[config.mk]
export PLATFORM = ihp-sg13g2
export DESIGN_NAME = sequence_generator
export DESIGN_NICKNAME = d
export VERILOG_FILES = /design/src/rtl/sequence_generator.sv
export SDC_FILE = /design/constraint.sdc
export NUM_CORES = 1
export LEC_CHECK = 0
export ABC_AREA = 1
export BUFFER_PORTS_ARGS = -buffer_cell sg13g2_buf_2
export CAP_MARGIN = 20
export CORE_ASPECT_RATIO = 0.6
export CORE_MARGIN = 25
export CORE_UTILIZATION = 35
export CTS_BUF_LIST = sg13g2_buf_4
export DETAILED_ROUTE_END_ITERATION = 6
export MAX_ROUTING_LAYER = Metal4
export PLACE_DENSITY = 0.52
export SKIP_CTS_REPAIR_TIMING = 1
export SLEW_MARGIN = 20
export SYNTH_ARGS = -nofsm -noshare
export SYNTH_HDL_FRONTEND = slang
export SYNTH_SLANG_ARGS = --single-unit
[constraint.sdc]
create_clock -name clk -period 1.1 [get_ports clk]
set_input_delay 0.22 -clock clk [delete_from_list [all_inputs] [get_ports clk]]
set_output_delay 0.22 -clock clk [all_outputs]
set_load 0.1 [all_outputs]
[src/rtl/sequence_generator.sv]
// Serial burst generator: shifts a latched pattern out MSB first a set number of times,
// optionally separated by idle gaps. Every output is registered from the current state.
module sequence_generator #(
    parameter int   PAT_W    = 4,
    parameter int   CNT_W    = 8,
    parameter logic IDLE_BIT = 1'b1
) (
    input  logic             clk,
    input  logic             reset_n,
    input  logic             start,
    input  logic             abort,
    input  logic [PAT_W-1:0] pattern,
    input  logic [CNT_W-1:0] repeat_cnt,
    input  logic [3:0]       gap,
    output logic             x,
    output logic             x_valid,
    output logic             frame_start,
    output logic             busy,
    output logic             done
);

    localparam int IDX_W = $clog2(PAT_W);
    localparam logic [IDX_W-1:0] MSB_IDX = IDX_W'(PAT_W - 1);

    typedef enum logic [1:0] {IDLE, SEND, GAP, FIN} state_t;

    state_t           state_q, state_nx;
    logic [PAT_W-1:0] pat_q, pat_nx;
    logic [IDX_W-1:0] idx_q, idx_nx;
    logic [CNT_W-1:0] rem_q, rem_nx;
    logic [3:0]       gap_len_q, gap_len_nx;
    logic [3:0]       gap_cnt_q, gap_cnt_nx;
    logic             x_nx, x_valid_nx, frame_start_nx, busy_nx, done_nx;

    // State register plus output flops; outputs show the state of the previous cycle.
    always_ff @(posedge clk) begin
        if (!reset_n) begin
            state_q     <= IDLE;
            pat_q       <= '0;
            idx_q       <= '0;
            rem_q       <= '0;
            gap_len_q   <= '0;
            gap_cnt_q   <= '0;
            x           <= IDLE_BIT;
            x_valid     <= 1'b0;
            frame_start <= 1'b0;
            busy        <= 1'b0;
            done        <= 1'b0;
        end else begin
            state_q     <= state_nx;
            pat_q       <= pat_nx;
            idx_q       <= idx_nx;
            rem_q       <= rem_nx;
            gap_len_q   <= gap_len_nx;
            gap_cnt_q   <= gap_cnt_nx;
            x           <= x_nx;
            x_valid     <= x_valid_nx;
            frame_start <= frame_start_nx;
            busy        <= busy_nx;
            done        <= done_nx;
        end
    end

    // Next-state logic; the burst ends when the last repetition finishes its LSB.
    always_comb begin
        state_nx   = state_q;
        pat_nx     = pat_q;
        idx_nx     = idx_q;
        rem_nx     = rem_q;
        gap_len_nx = gap_len_q;
        gap_cnt_nx = gap_cnt_q;
        case (state_q)
            IDLE: begin
                if (start) begin
                    pat_nx     = pattern;
                    rem_nx     = repeat_cnt;
                    gap_len_nx = gap;
                    idx_nx     = MSB_IDX;
                    state_nx   = (repeat_cnt == '0) ? FIN : SEND;
                end
            end
            SEND: begin
                if (idx_q == '0) begin
                    rem_nx = rem_q - CNT_W'(1);
                    idx_nx = MSB_IDX;
                    if (rem_q == CNT_W'(1)) begin
                        state_nx = FIN;
                    end else if (gap_len_q == 4'd0) begin
                        state_nx = SEND;
                    end else begin
                        state_nx   = GAP;
                        gap_cnt_nx = gap_len_q;
                    end
                end else begin
                    idx_nx = idx_q - IDX_W'(1);
                end
            end
            GAP: begin
                if (gap_cnt_q <= 4'd1) begin
                    gap_cnt_nx = 4'd0;
                    state_nx   = SEND;
                end else begin
                    gap_cnt_nx = gap_cnt_q - 4'd1;
                end
            end
            FIN: begin
                state_nx = IDLE;
            end
            default: begin
                state_nx = IDLE;
            end
        endcase
        if (abort) begin
            state_nx = IDLE;
        end
    end

    // Output values to register; an abort forces the idle line on the same edge.
    always_comb begin
        x_nx           = IDLE_BIT;
        x_valid_nx     = 1'b0;
        frame_start_nx = 1'b0;
        busy_nx        = 1'b0;
        done_nx        = 1'b0;
        if (!abort) begin
            case (state_q)
                SEND: begin
                    x_nx           = pat_q[idx_q];
                    x_valid_nx     = 1'b1;
                    frame_start_nx = (idx_q == MSB_IDX);
                    busy_nx        = 1'b1;
                end
                GAP: begin
                    busy_nx = 1'b1;
                end
                FIN: begin
                    busy_nx = 1'b1;
                    done_nx = 1'b1;
                end
                default: begin
                    busy_nx = 1'b0;
                end
            endcase
        end
    end

endmodule

==> results of run 1 <==
-- path summary, 6_finish.rpt --
path                              start                        end  slack [ns]  cells past startpoint
hold / removal                  reset_n  gap_len_q[2]$_SDFFE_PN0P_        0.19                      3
setup reg to reg  rem_q[0]$_SDFFE_PN0P_    state_q[0]$_SDFFE_PP0P_        0.05                      7
setup / recovery  rem_q[0]$_SDFFE_PN0P_    state_q[0]$_SDFFE_PP0P_        0.05                      7
hold reg to reg   pat_q[1]$_SDFFE_PN0P_      pat_q[1]$_SDFFE_PN0P_        0.29                      2
-- cell type report --
class	count	area share [%]
clock buffers	9	3.55
flip-flops and latches	29	38.7
clock inverters	3	0.444
inverters	30	4.79
tie cells	29	5.73
multi-input cells	145	35.3
repair buffers	47	11.5
-- sequential cells by signal, summed over array words and instances, names as in the netlist --
signal,cells
done,1
rem_q,8
busy,1
gap_cnt_q,4
idx_q,2
frame_start,1
pat_q,4
x_valid,1
x,1
gap_len_q,4
state_q,2
-- metrics by stage --
stage | cells | total power, mW
after floorplan | 238 | 1.82
after global placement | 279 | 1.94
after detailed placement | 279 | 1.94
after CTS | 291 | 2.52
after global routing | 292 | 2.63
final | 292 | 2.50
-- power groups by stage --
stage               logic (mW)  registers, mW  clock network, mW
global route             0.429           1.57              0.639
finish                   0.378           1.56              0.566
floorplan                0.242           1.58                  0
detailed placement       0.364           1.57                  0
CTS                      0.366           1.56              0.598
global placement         0.365           1.57                  0
-- worst register-to-register path: stages, from the launching register on --
cell      delay (ns)
dfrbpq_1        0.24
inv_1           0.08
nor2_1          0.14
nand3_1         0.16
buf_1           0.11
nand2_2         0.04
nor2_1          0.03
nor2_1          0.10
-- cells by family (layout without fill, tap and decap cells) --
| group | count (synthesis) | in the layout |
|---|---|---|
| AO/OA/AOI/OAI | 54 | 54 |
| AND/OR/NAND/NOR | 88 | 88 |
| XOR/XNOR | 3 | 3 |
| buffers and inverters | 35 | 89 |
| other | 1 | 29 |
| flip-flops | 29 | 29 |
-- synthesized netlist by cell type (all sizes together) --
master,n
nand2,35
inv,30
dfrbpq,29
a21oi,27
nor2,24
o21ai,23
nand3,11
buf,5
nor2b,5
nand2b,4
nor3,4
a22oi,3
nor4,2
xnor2,2
a21o,1
and2,1
nand3b,1
nand4,1
tiehi,1
xor2,1
-- metal layers --
layer   vias to the layer above  global-route usage (%)
Metal3                        4                    8.38
Metal5                        -                       -
Metal4                        0                       0
Metal2                      658                    9.19
Metal1                      840                       -
==> reports/results.env, run 1 <==
PLACED_CELL_AREA_UM2=3480
INSERTION_DELAY_NS=0.22
ROWS=18
FILLERS=528
FINCLKSKEW_NS=0.00623
FANOUT_VIOLATIONS=0
NETLIST_AREA_UM2=2940
CRITPATHMAXSTAGEDELAY_NS=0.24
P_SWITCHING_uW=525
DRIVE_ABOVE_1_SHARE_PCT=18.8
TIMING.FINAL.MAX_SLEW_VIOLATIONS=0
MIN_PERIOD_NS=1.05
DIE_HEIGHT_UM=121
DESIGN.FINAL.NETS=311
WORSTPATHCELLLIST='inv_1 -> nor2_1 -> nand3_1 -> buf_1 -> nand2_2 -> nor2_1 -> nor2_1'
MULTIINPUTGATEAREA_UM2=1300
CRIT_TOP_CELL='nor2_1'
SETUP_VIOL=0
WL_UM=6080
TRITONCTS_CLOCK_TREE='done'
OVERFLOW=0
GRT_START_MAX_NET_PINS=9
FINAL.HOLD.WORST_SLACK_NS=0.194
GRT_ANTENNA_BEFORE_REPAIR=0
PRE_CTS_WS_NS=0.00719
TIMING.SLEW.HEADROOM_PCT=89.6
METAL3_WIRELENGTH_UM=3180
SHARE_OF_THE_SYNTHESIZED_AREA_IN_COMPOUND_GATES_AO_OA_AOI_OAI_PCT=16.9
YOSYS.AREA_SHARE.SIMPLE_PCT=24.5
POWER_FRAC_COMB_PCT=15.1
WORST_SETUP_HOLD_PATH_CLK_SLEW_NS=0.04
CLOCK_PATH_BUFFERS=2
FIRST_GLOBAL_VIAS=1649
PLACE.GP.CONGESTION=0.580
CTS_INSERTED_BUFFERS=9
BIGGEST_FANOUT_ALONG_THE_WORST_TIMING_PATH=4
CLK_ROOT_BUFFER_CELL='buf_4'
SYNTH_WARNINGS=1
FIN_UTIL_PCT=45.9
DETAILED_PLACE_HPWL_UM=4970
IOS=25
POWER.SHARE.SWITCHING_PCT=21.0
SYNTH-SEQ-AREA-SHARE_PCT=48.2
SYNTH_COMB_AREA_LEADER='simple AND/OR/NAND/NOR gates'
CRITICAL_PATH_CLASS='reg2reg'
AREA_GROWTH_PCT=24.8
CP_NUM_BUF_INV=2
FINAL.PERIOD_UTILIZATION_PCT=95.7
GLOBAL_ROUTE.USAGE.TOTAL_PCT=6.11
WL_PER_CELL_UM=20.8
LARGEST_CELLS_BY_AREA_AFTER_SYNTHESIS='dfrbpq_1 48%, a21oi_1 8.3%, nand2_1 7.9%, o21ai_1 7.1%, nor2_1 5.4%'
CRIT_ARRIVAL_NS=1.14
CELL_INTERNAL_PWR_mW=1.98
IRDROPWORSTVDD_mV=6.83
POST-SYNTH-TOP-AREA-FRACTION_PCT=48.2
ACTUAL_SLEW_AT_THE_WORST_MAX_SLEW_PIN_NS=0.260
CRITICAL_PATH.ENDPOINT_TYPE='register'
REGISTER_AREA_UM2=1420
CLOCKPOWERSHARE_PCT=22.6
GRT_FIRST_PASS_WIRELENGTH_UM=9650
LAYOUT_COMMONEST_CELL='inv_1'
HOLD_PATH_CLASS='in2reg'
NUMPORTBUFFERS=24
SYNTHDOMINANTAREACELLTYPE='dfrbpq_1'
FINALWORSTSETUPSLACK_NS=0.0471
START_UTIL_PCT=36.8
ANT_NETS=0
DRT_ITER0_DRC=61
STDCELL_AREA_UM2=3680
CELLLEAKAGEPOWER_nW=279
CRIT_PATH_START_KIND='register'
POST_SYNTH.CELL_AREA_AVG_UM2=14.0
PWR-SHARE-SEQ_PCT=62.3
LAYOUT_COMMON_CELLS='32 x inv_1, 30 x nand2_1, 29 x tiehi'
WELL_TAP_COUNT=0
TOP_LAYER='Metal4'
POST_SYNTH_NUM_CELL_TYPES=26
VIAS=1502
YOSYS_REG_BITS=29
METAL2_LENGTH_UM=2890
SETUP_TNS_NS=0
DRT_FIRST_PASS_ITERS=4
CTS_MAX_LEVEL=3
SYNTH-XOR-AREA-SHARE_PCT=1.48
DRT-VIAS-PER-INSTANCE=5.14
STATUS='finished clean'
DIEWIDTH_UM=168
TOTAL_INSERTED_ANTENNA_CELLS=0
CLOCK.FMAX_GHz=0.950
SYNTHESIZED_INSTANCE_COUNT=210
TIMING.CRITICAL_PATH.MAX_DELAY_FAMILY='simple AND/OR/NAND/NOR gates'
CPMAXSTAGEDELAYCELL='dfrbpq_1'
WORSTPATHREQUIRED_NS=1.18
AREA_OF_THE_DIE_UM2=20400
DETAIL_ROUTE.DRC_VIOLATIONS=0
DRV.MAX_CAP_VIOLATION_COUNT=0
CORE_AREA_UM2=8000
CLOCK_SINKS=29
SYNTHMUXAREASHARE_PCT=0
ROUTED-WL-METAL4_UM=8
HOLD_VIOLATIONS=0
POWERDENSITY_nW_PER_UM2=681
No activity file was read; power rests on OpenSTA's default activity.
==> run 2: changes to the inputs <==
--- a/config.mk
+++ b/config.mk
@@ -5,7 +5,6 @@
 export SDC_FILE = /design/constraint.sdc
 export NUM_CORES = 1
 export LEC_CHECK = 0
-export ABC_AREA = 1
 export BUFFER_PORTS_ARGS = -buffer_cell sg13g2_buf_2
 export CAP_MARGIN = 20
 export CORE_ASPECT_RATIO = 0.6
==> reports/results.env, run 2 <==
SYNTHMUXAREASHARE_PCT=3.14
WORST_SETUP_HOLD_PATH_CLK_SLEW_NS=0.04
CLOCK_PATH_BUFFERS=2
GRT_FIRST_PASS_WIRELENGTH_UM=9340
HOLD-PATH-ENDPOINT='pat_q[0]$_SDFFE_PN0P_'
CELLLEAKAGEPOWER_nW=283
DESIGN.FINAL.NETS=286
POST-SYNTH-TOP-AREA-FRACTION_PCT=48.3
HOLD_VIOLATIONS=0
REGTOREGSTARTPOINT='rem_q[0]$_SDFFE_PN0P_'
SYNTH_WARNINGS=1
DIEWIDTH_UM=168
HOLD_PATH_CLASS='in2reg'
P_SWITCHING_uW=460
TOTAL_INSERTED_ANTENNA_CELLS=0
NUMPORTBUFFERS=24
FANOUT_VIOLATIONS=0
SYNTH-XOR-AREA-SHARE_PCT=0.493
CLOCK_SINKS=29
TOTAL_POWER_mW=2.39
GRT_START_MAX_NET_PINS=9
PWR-SHARE-SEQ_PCT=63.6
SYNTHESIZED_INSTANCE_COUNT=184
BIGGEST_FANOUT_ALONG_THE_WORST_TIMING_PATH=6
CLOCK.FMAX_GHz=0.968
STATUS='finished clean'
SYNTH_COMMONEST_CELLS='29 x dfrbpq_1, 19 x a21oi_1, 16 x nand3_1, 15 x o21ai_1, 14 x nor2_1'
INSERTION_DELAY_NS=0.22
VIAS=1474
SYNTH_MOST_COMMON_CELL='dfrbpq_1'
DRIVE_ABOVE_1_SHARE_PCT=19.1
DRT_ITER0_DRC=41
FINALNONFILLERCELLS=267
AREA_OF_THE_DIE_UM2=20400
CLK_ROOT_BUFFER_CELL='buf_4'
POWER_FRAC_COMB_PCT=12.6
CRIT_PATH_START_KIND='register'
HOLD_DEPTH=3
SETUP_TNS_NS=0
SYNTHDOMINANTAREACELLTYPE='dfrbpq_1'
POWERDENSITY_nW_PER_UM2=654
WORSTPATHCELLLIST='nor2b_1 -> and4_2 -> a21oi_1 -> a221oi_1'
R2R-END='state_q[0]$_SDFFE_PP0P_'
LARGEST_CELLS_BY_AREA_AFTER_SYNTHESIS='dfrbpq_1 48%, a21oi_1 5.9%, nand3_1 4.9%, o21ai_1 4.6%, a221oi_1 3.5%'
WL_UM=5770
CRITICAL_PATH.ENDPOINT_TYPE='register'
YOSYS_REG_BITS=29
FIRST_GLOBAL_VIAS=1627
START_UTIL_PCT=36.8
LAYOUT_COMMON_CELLS='29 x tiehi, 29 x buf_2, 28 x dfrbpq_1'
DRT-VIAS-PER-INSTANCE=5.52
POWER.SHARE.SWITCHING_PCT=19.2
FINCLKSKEW_NS=0.00517
AREA_GROWTH_PCT=24.4
CLOCKPOWERSHARE_PCT=23.8
PLACE.GP.CONGESTION=0.603
ACTUAL_SLEW_AT_THE_WORST_MAX_SLEW_PIN_NS=0.220
ROWS=18
IRDROPWORSTVDD_mV=5.21
RR_WORST_DEPTH=4
TIMING.CRITICAL_PATH.MAX_DELAY_FAMILY='simple AND/OR/NAND/NOR gates'
CTS_INSERTED_BUFFERS=9
GRT_ANTENNA_BEFORE_REPAIR=0
ANT_NETS=0
FINAL.HOLD.WORST_SLACK_NS=0.176
CPMAXSTAGEDELAYCELL='dfrbpq_1'
TIMING.HOLD.WORST.START='pattern[0]'
SETUP_VIOL=0
DIE_HEIGHT_UM=121
DRV.MAX_CAP_VIOLATION_COUNT=0
R2R_SLACK_NS=0.07
SYNTH-SEQ-AREA-SHARE_PCT=48.3
SYNTH_COMB_AREA_LEADER='simple AND/OR/NAND/NOR gates'
DOMINANTREGCELLSYNTH='dfrbpq_1'
WL_PER_CELL_UM=21.6
FILLERS=498
OVERFLOW=0
REGISTERS.TOP_BY_FF_COUNT='rem_q'
LARGEST_REGISTER_FF_COUNT=8
DRT_FIRST_PASS_ITERS=4
MIN_PERIOD_NS=1.03
CELL_INTERNAL_PWR_mW=1.93
CRIT_ARRIVAL_NS=1.10
CORE_AREA_UM2=8000
CRITICAL_PATH_CLASS='reg2reg'
TIMING.FINAL.MAX_SLEW_VIOLATIONS=0
CP_NUM_BUF_INV=0
TIMING.SLEW.HEADROOM_PCT=91.2
CRITPATHMAXSTAGEDELAY_NS=0.24
WORSTPATHREQUIRED_NS=1.17
TRITONCTS_CLOCK_TREE='done'
SHARE_OF_THE_SYNTHESIZED_AREA_IN_COMPOUND_GATES_AO_OA_AOI_OAI_PCT=16.0
GLOBAL_ROUTE.USAGE.TOTAL_PCT=5.74
FINAL.PERIOD_UTILIZATION_PCT=93.9
PLACED_CELLS_INCL_TAPS=253
CTS_MAX_LEVEL=3
YOSYS.AREA_SHARE.SIMPLE_PCT=26.6
POST_SYNTH.CELL_AREA_AVG_UM2=16.0
DETAILED_PLACE_HPWL_UM=4530
WELL_TAP_COUNT=0
DETAIL_ROUTE.DRC_VIOLATIONS=0
IOS=25
NETLIST_AREA_UM2=2940
POST_SYNTH_NUM_CELL_TYPES=35
-- run 2: per-layer routing --
layer / global-route usage, % / part of all wire [%] / vias to the layer above / routed length (um)
Metal1: - / - / 818 / -
Metal2: 8.85 / 49 / 648 / 2840
Metal3: 7.70 / 50 / 8 / 2910
Metal4: 0 / 0.38 / 0 / 22
Metal5: - / 0 / - / 0
-- run 2: worst reg2reg max path: stages (launching register included) --
cell and delay (ns):
dfrbpq_1 0.24, nor2b_1 0.15, and4_2 0.24, a21oi_1 0.10, a221oi_1 0.17
-- run 2: cell type report --
cell class | instances | area (um2) | area share (%)
clock inverter | 3 | 16.3 | 0.446
clock buffer | 9 | 131 | 3.57
inverter | 12 | 67.1 | 1.83
multi-input combinational | 134 | 1380 | 37.6
timing repair buffer | 51 | 437 | 11.9
sequential | 29 | 1420 | 38.9
tie | 29 | 210 | 5.75
-- run 2: metrics by stage --
| stage | setup WS [ns] | utilization, % | instance area [um2] |
|---|---|---|---|
| after floorplan | 0.144 | - | 3150 |
| after global placement | 0.0588 | 43.4 | 3470 |
| after detailed placement | 0.0517 | 43.4 | 3470 |
| after CTS | 0.0337 | 45.2 | 3620 |
| after global routing | -0.00615 | 45.7 | 3660 |
| final | 0.0667 | 45.7 | 3660 |
-- run 2: logic make-up (layout without fill, tap and decap cells) --
| logic type | count (synthesis) | in the layout |
|---|---|---|
| buf+inv | 20 | 75 |
| flops | 29 | 29 |
| compound gates | 46 | 46 |
| xor+xnor | 1 | 1 |
| other cells | 1 | 29 |
| simple gates | 83 | 83 |
| mux | 4 | 4 |
-- run 2: worst max-delay path by stage --
stage | to | cells after the start | start | slack (ns)
global route | rem_q[7]$_SDFFE_PN0P_ | 5 | rem_q[1]$_SDFFE_PN0P_ | -0.006
floorplan | rem_q[7]$_SDFFE_PN0P_ | 4 | rem_q[1]$_SDFFE_PN0P_ | 0.14
detailed placement | state_q[0]$_SDFFE_PP0P_ | 5 | state_q[1]$_SDFFE_PP0P_ | 0.05
CTS | state_q[0]$_SDFFE_PP0P_ | 5 | state_q[1]$_SDFFE_PP0P_ | 0.03
global placement | gap_cnt_q[0]$_SDFFE_PN0P_ | 6 | idx_q[1]$_SDFFE_PN0P_ | 0.06
finish | state_q[0]$_SDFFE_PP0P_ | 4 | rem_q[0]$_SDFFE_PN0P_ | 0.07
-- run 2: power by group through the flow --
stage	logic, mW	clock network [mW]	registers, mW
3_5_place_dp	0.286	0	1.54
6_report	0.301	0.570	1.52
3_3_place_gp	0.290	0	1.54
5_1_grt	0.338	0.635	1.53
2_1_floorplan	0.183	0	1.54
4_1_cts	0.289	0.590	1.52
==> run 3: changes to the inputs <==
==> constraint.sdc (replaced) <==
create_clock -name clk -period 1.15 [get_ports clk]
set_input_delay 0.23 -clock clk [delete_from_list [all_inputs] [get_ports clk]]
set_output_delay 0.23 -clock clk [all_outputs]
set_load 0.1 [all_outputs]
==> reports/results.env, run 3 (synthesis gave the netlist of run 2 again) <==
DESIGN.FINAL.NETS=288
LAYOUT_COMMON_CELLS='29 x dfrbpq_1, 29 x tiehi, 29 x buf_2'
CRITICAL_PATH.ENDPOINT_TYPE='register'
DETAIL_ROUTE.DRC_VIOLATIONS=0
CELLLEAKAGEPOWER_nW=282
MIN_PERIOD_NS=1.05
GRT_SETUP_UNREPAIRED='no'
TOTAL_INSERTED_ANTENNA_CELLS=0
SETUP_VIOL=0
FINAL.HOLD.WORST_SLACK_NS=0.181
DRIVE_ABOVE_1_SHARE_PCT=16.4
DIEWIDTH_UM=168
LARGEST_REGISTER_FF_COUNT=8
ACTUAL_SLEW_AT_THE_WORST_MAX_SLEW_PIN_NS=0.239
GRT_START_MAX_NET_PINS=9
REGISTERS.TOP_BY_FF_COUNT='rem_q'
DETAILED_PLACE_HPWL_UM=4740
CORE_AREA_UM2=8000
AREA_GROWTH_PCT=23.9
GRT_FIRST_PASS_WIRELENGTH_UM=9550
TRITONCTS_CLOCK_TREE='done'
WL_UM=5970
DRV.MAX_CAP_VIOLATION_COUNT=0
WL_PER_CELL_UM=22.2
TIMING.SLEW.HEADROOM_PCT=90.5
HOLD_VIOLATIONS=0
IRDROPWORSTVDD_mV=5.75
BIGGEST_FANOUT_ALONG_THE_WORST_TIMING_PATH=6
CLOCK_SINKS=29
WORSTPATHREQUIRED_NS=1.23
DRT_ITER0_DRC=75
CLOCK_PATH_BUFFERS=2
NUMPORTBUFFERS=24
CRIT_ARRIVAL_NS=1.13
FINAL.PERIOD_UTILIZATION_PCT=90.9
DRT-VIAS-PER-INSTANCE=5.59
GLOBAL_ROUTE.USAGE.TOTAL_PCT=5.88
HOLD_PATH_CLASS='in2reg'
ANT_NETS=0
DRT_FIRST_PASS_ITERS=4
FIRST_GLOBAL_VIAS=1607
WELL_TAP_COUNT=0
PLACE.GP.CONGESTION=0.604
FANOUT_VIOLATIONS=0
FINALWORSTSETUPSLACK_NS=0.105
INSERTION_DELAY_NS=0.23
VIAS=1504
IOS=25
START_UTIL_PCT=36.8
CRITICAL_PATH_CLASS='reg2reg'
CLK_ROOT_BUFFER_CELL='buf_4'
WORST_SETUP_HOLD_PATH_CLK_SLEW_NS=0.04
DIE_HEIGHT_UM=121
OVERFLOW=0
TIMING.FINAL.MAX_SLEW_VIOLATIONS=0
POWERDENSITY_nW_PER_UM2=628
FINCLKSKEW_NS=0.00839
CRIT_PATH_START_KIND='register'
AREA_OF_THE_DIE_UM2=20400
CTS_MAX_LEVEL=3
CLOCK.FMAX_GHz=0.957
PRE_CTS_WS_NS=0.0912
GRT_ANTENNA_BEFORE_REPAIR=0
SETUP_TNS_NS=0
CTS_INSERTED_BUFFERS=9
STATUS='finished clean'
ROWS=18
[run 3: cell count changes in the layout (fill, tap and decap cells not counted)]
cell,change
dfrbpq_1,+1
and4_2,-1
buf_1,+4
nor2b_1,+1
nor2b_2,-1
inv_2,-1
and4_1,+1
nor2_1,+1
buf_4,-2
inv_1,+1
nor2_2,-1
dfrbpq_2,-1
[run 3: final timing paths]
path	start	endpoint	slack, ns	cells past startpoint
worst max-delay path	state_q[0]$_SDFFE_PP0P_	rem_q[0]$_SDFFE_PN0P_	0.10	6
worst min-delay path	pattern[0]	pat_q[0]$_SDFFE_PN0P_	0.18	3
worst max register to register	state_q[0]$_SDFFE_PP0P_	rem_q[0]$_SDFFE_PN0P_	0.10	6
worst min register to register	pat_q[1]$_SDFFE_PN0P_	pat_q[1]$_SDFFE_PN0P_	0.30	2
[run 3: area by class of cell]
type	count	area [um2]
Fill cell	506	4350
Sequential cell	29	1420
Multi-Input combinational cell	134	1370
Timing Repair Buffer	53	437
Tie cell	29	210
Clock buffer	9	131
Inverter	12	65.3
Clock inverter	3	16.3
[run 3: critical path: stages, from the launching register on]
cell      delay (ns)
dfrbpq_1        0.18
nor2b_2         0.16
buf_2           0.15
buf_1           0.13
nor2_1          0.05
or2_1           0.10
a221oi_1        0.14
[run 3: power by group]
group	total (mW)	switching [mW]	internal, mW
Combinational	0.287	0.164	0.123
Sequential	1.46	0.0281	1.43
Clock	0.546	0.253	0.293
[run 3: per-layer routing]
metal / up-vias / global-route usage, % / routed length [um]
Metal1: 821 / - / -
Metal2: 664 / 9.74 / 2920
Metal3: 19 / 7.39 / 2950
Metal4: 0 / 0 / 97
Metal5: - / - / 0
[run 3: metrics by stage]
| step | power [mW] | area (um2) | cells | util [%] |
|---|---|---|---|---|
| floorplan | 1.65 | 3150 | 212 | - |
| detailed placement | 1.75 | 3490 | 256 | 43.6 |
| CTS | 2.30 | 3630 | 268 | 45.4 |
| global route | 2.40 | 3650 | 269 | 45.6 |
| global placement | 1.75 | 3490 | 256 | 43.6 |
| finish | 2.29 | 3650 | 269 | 45.6 |
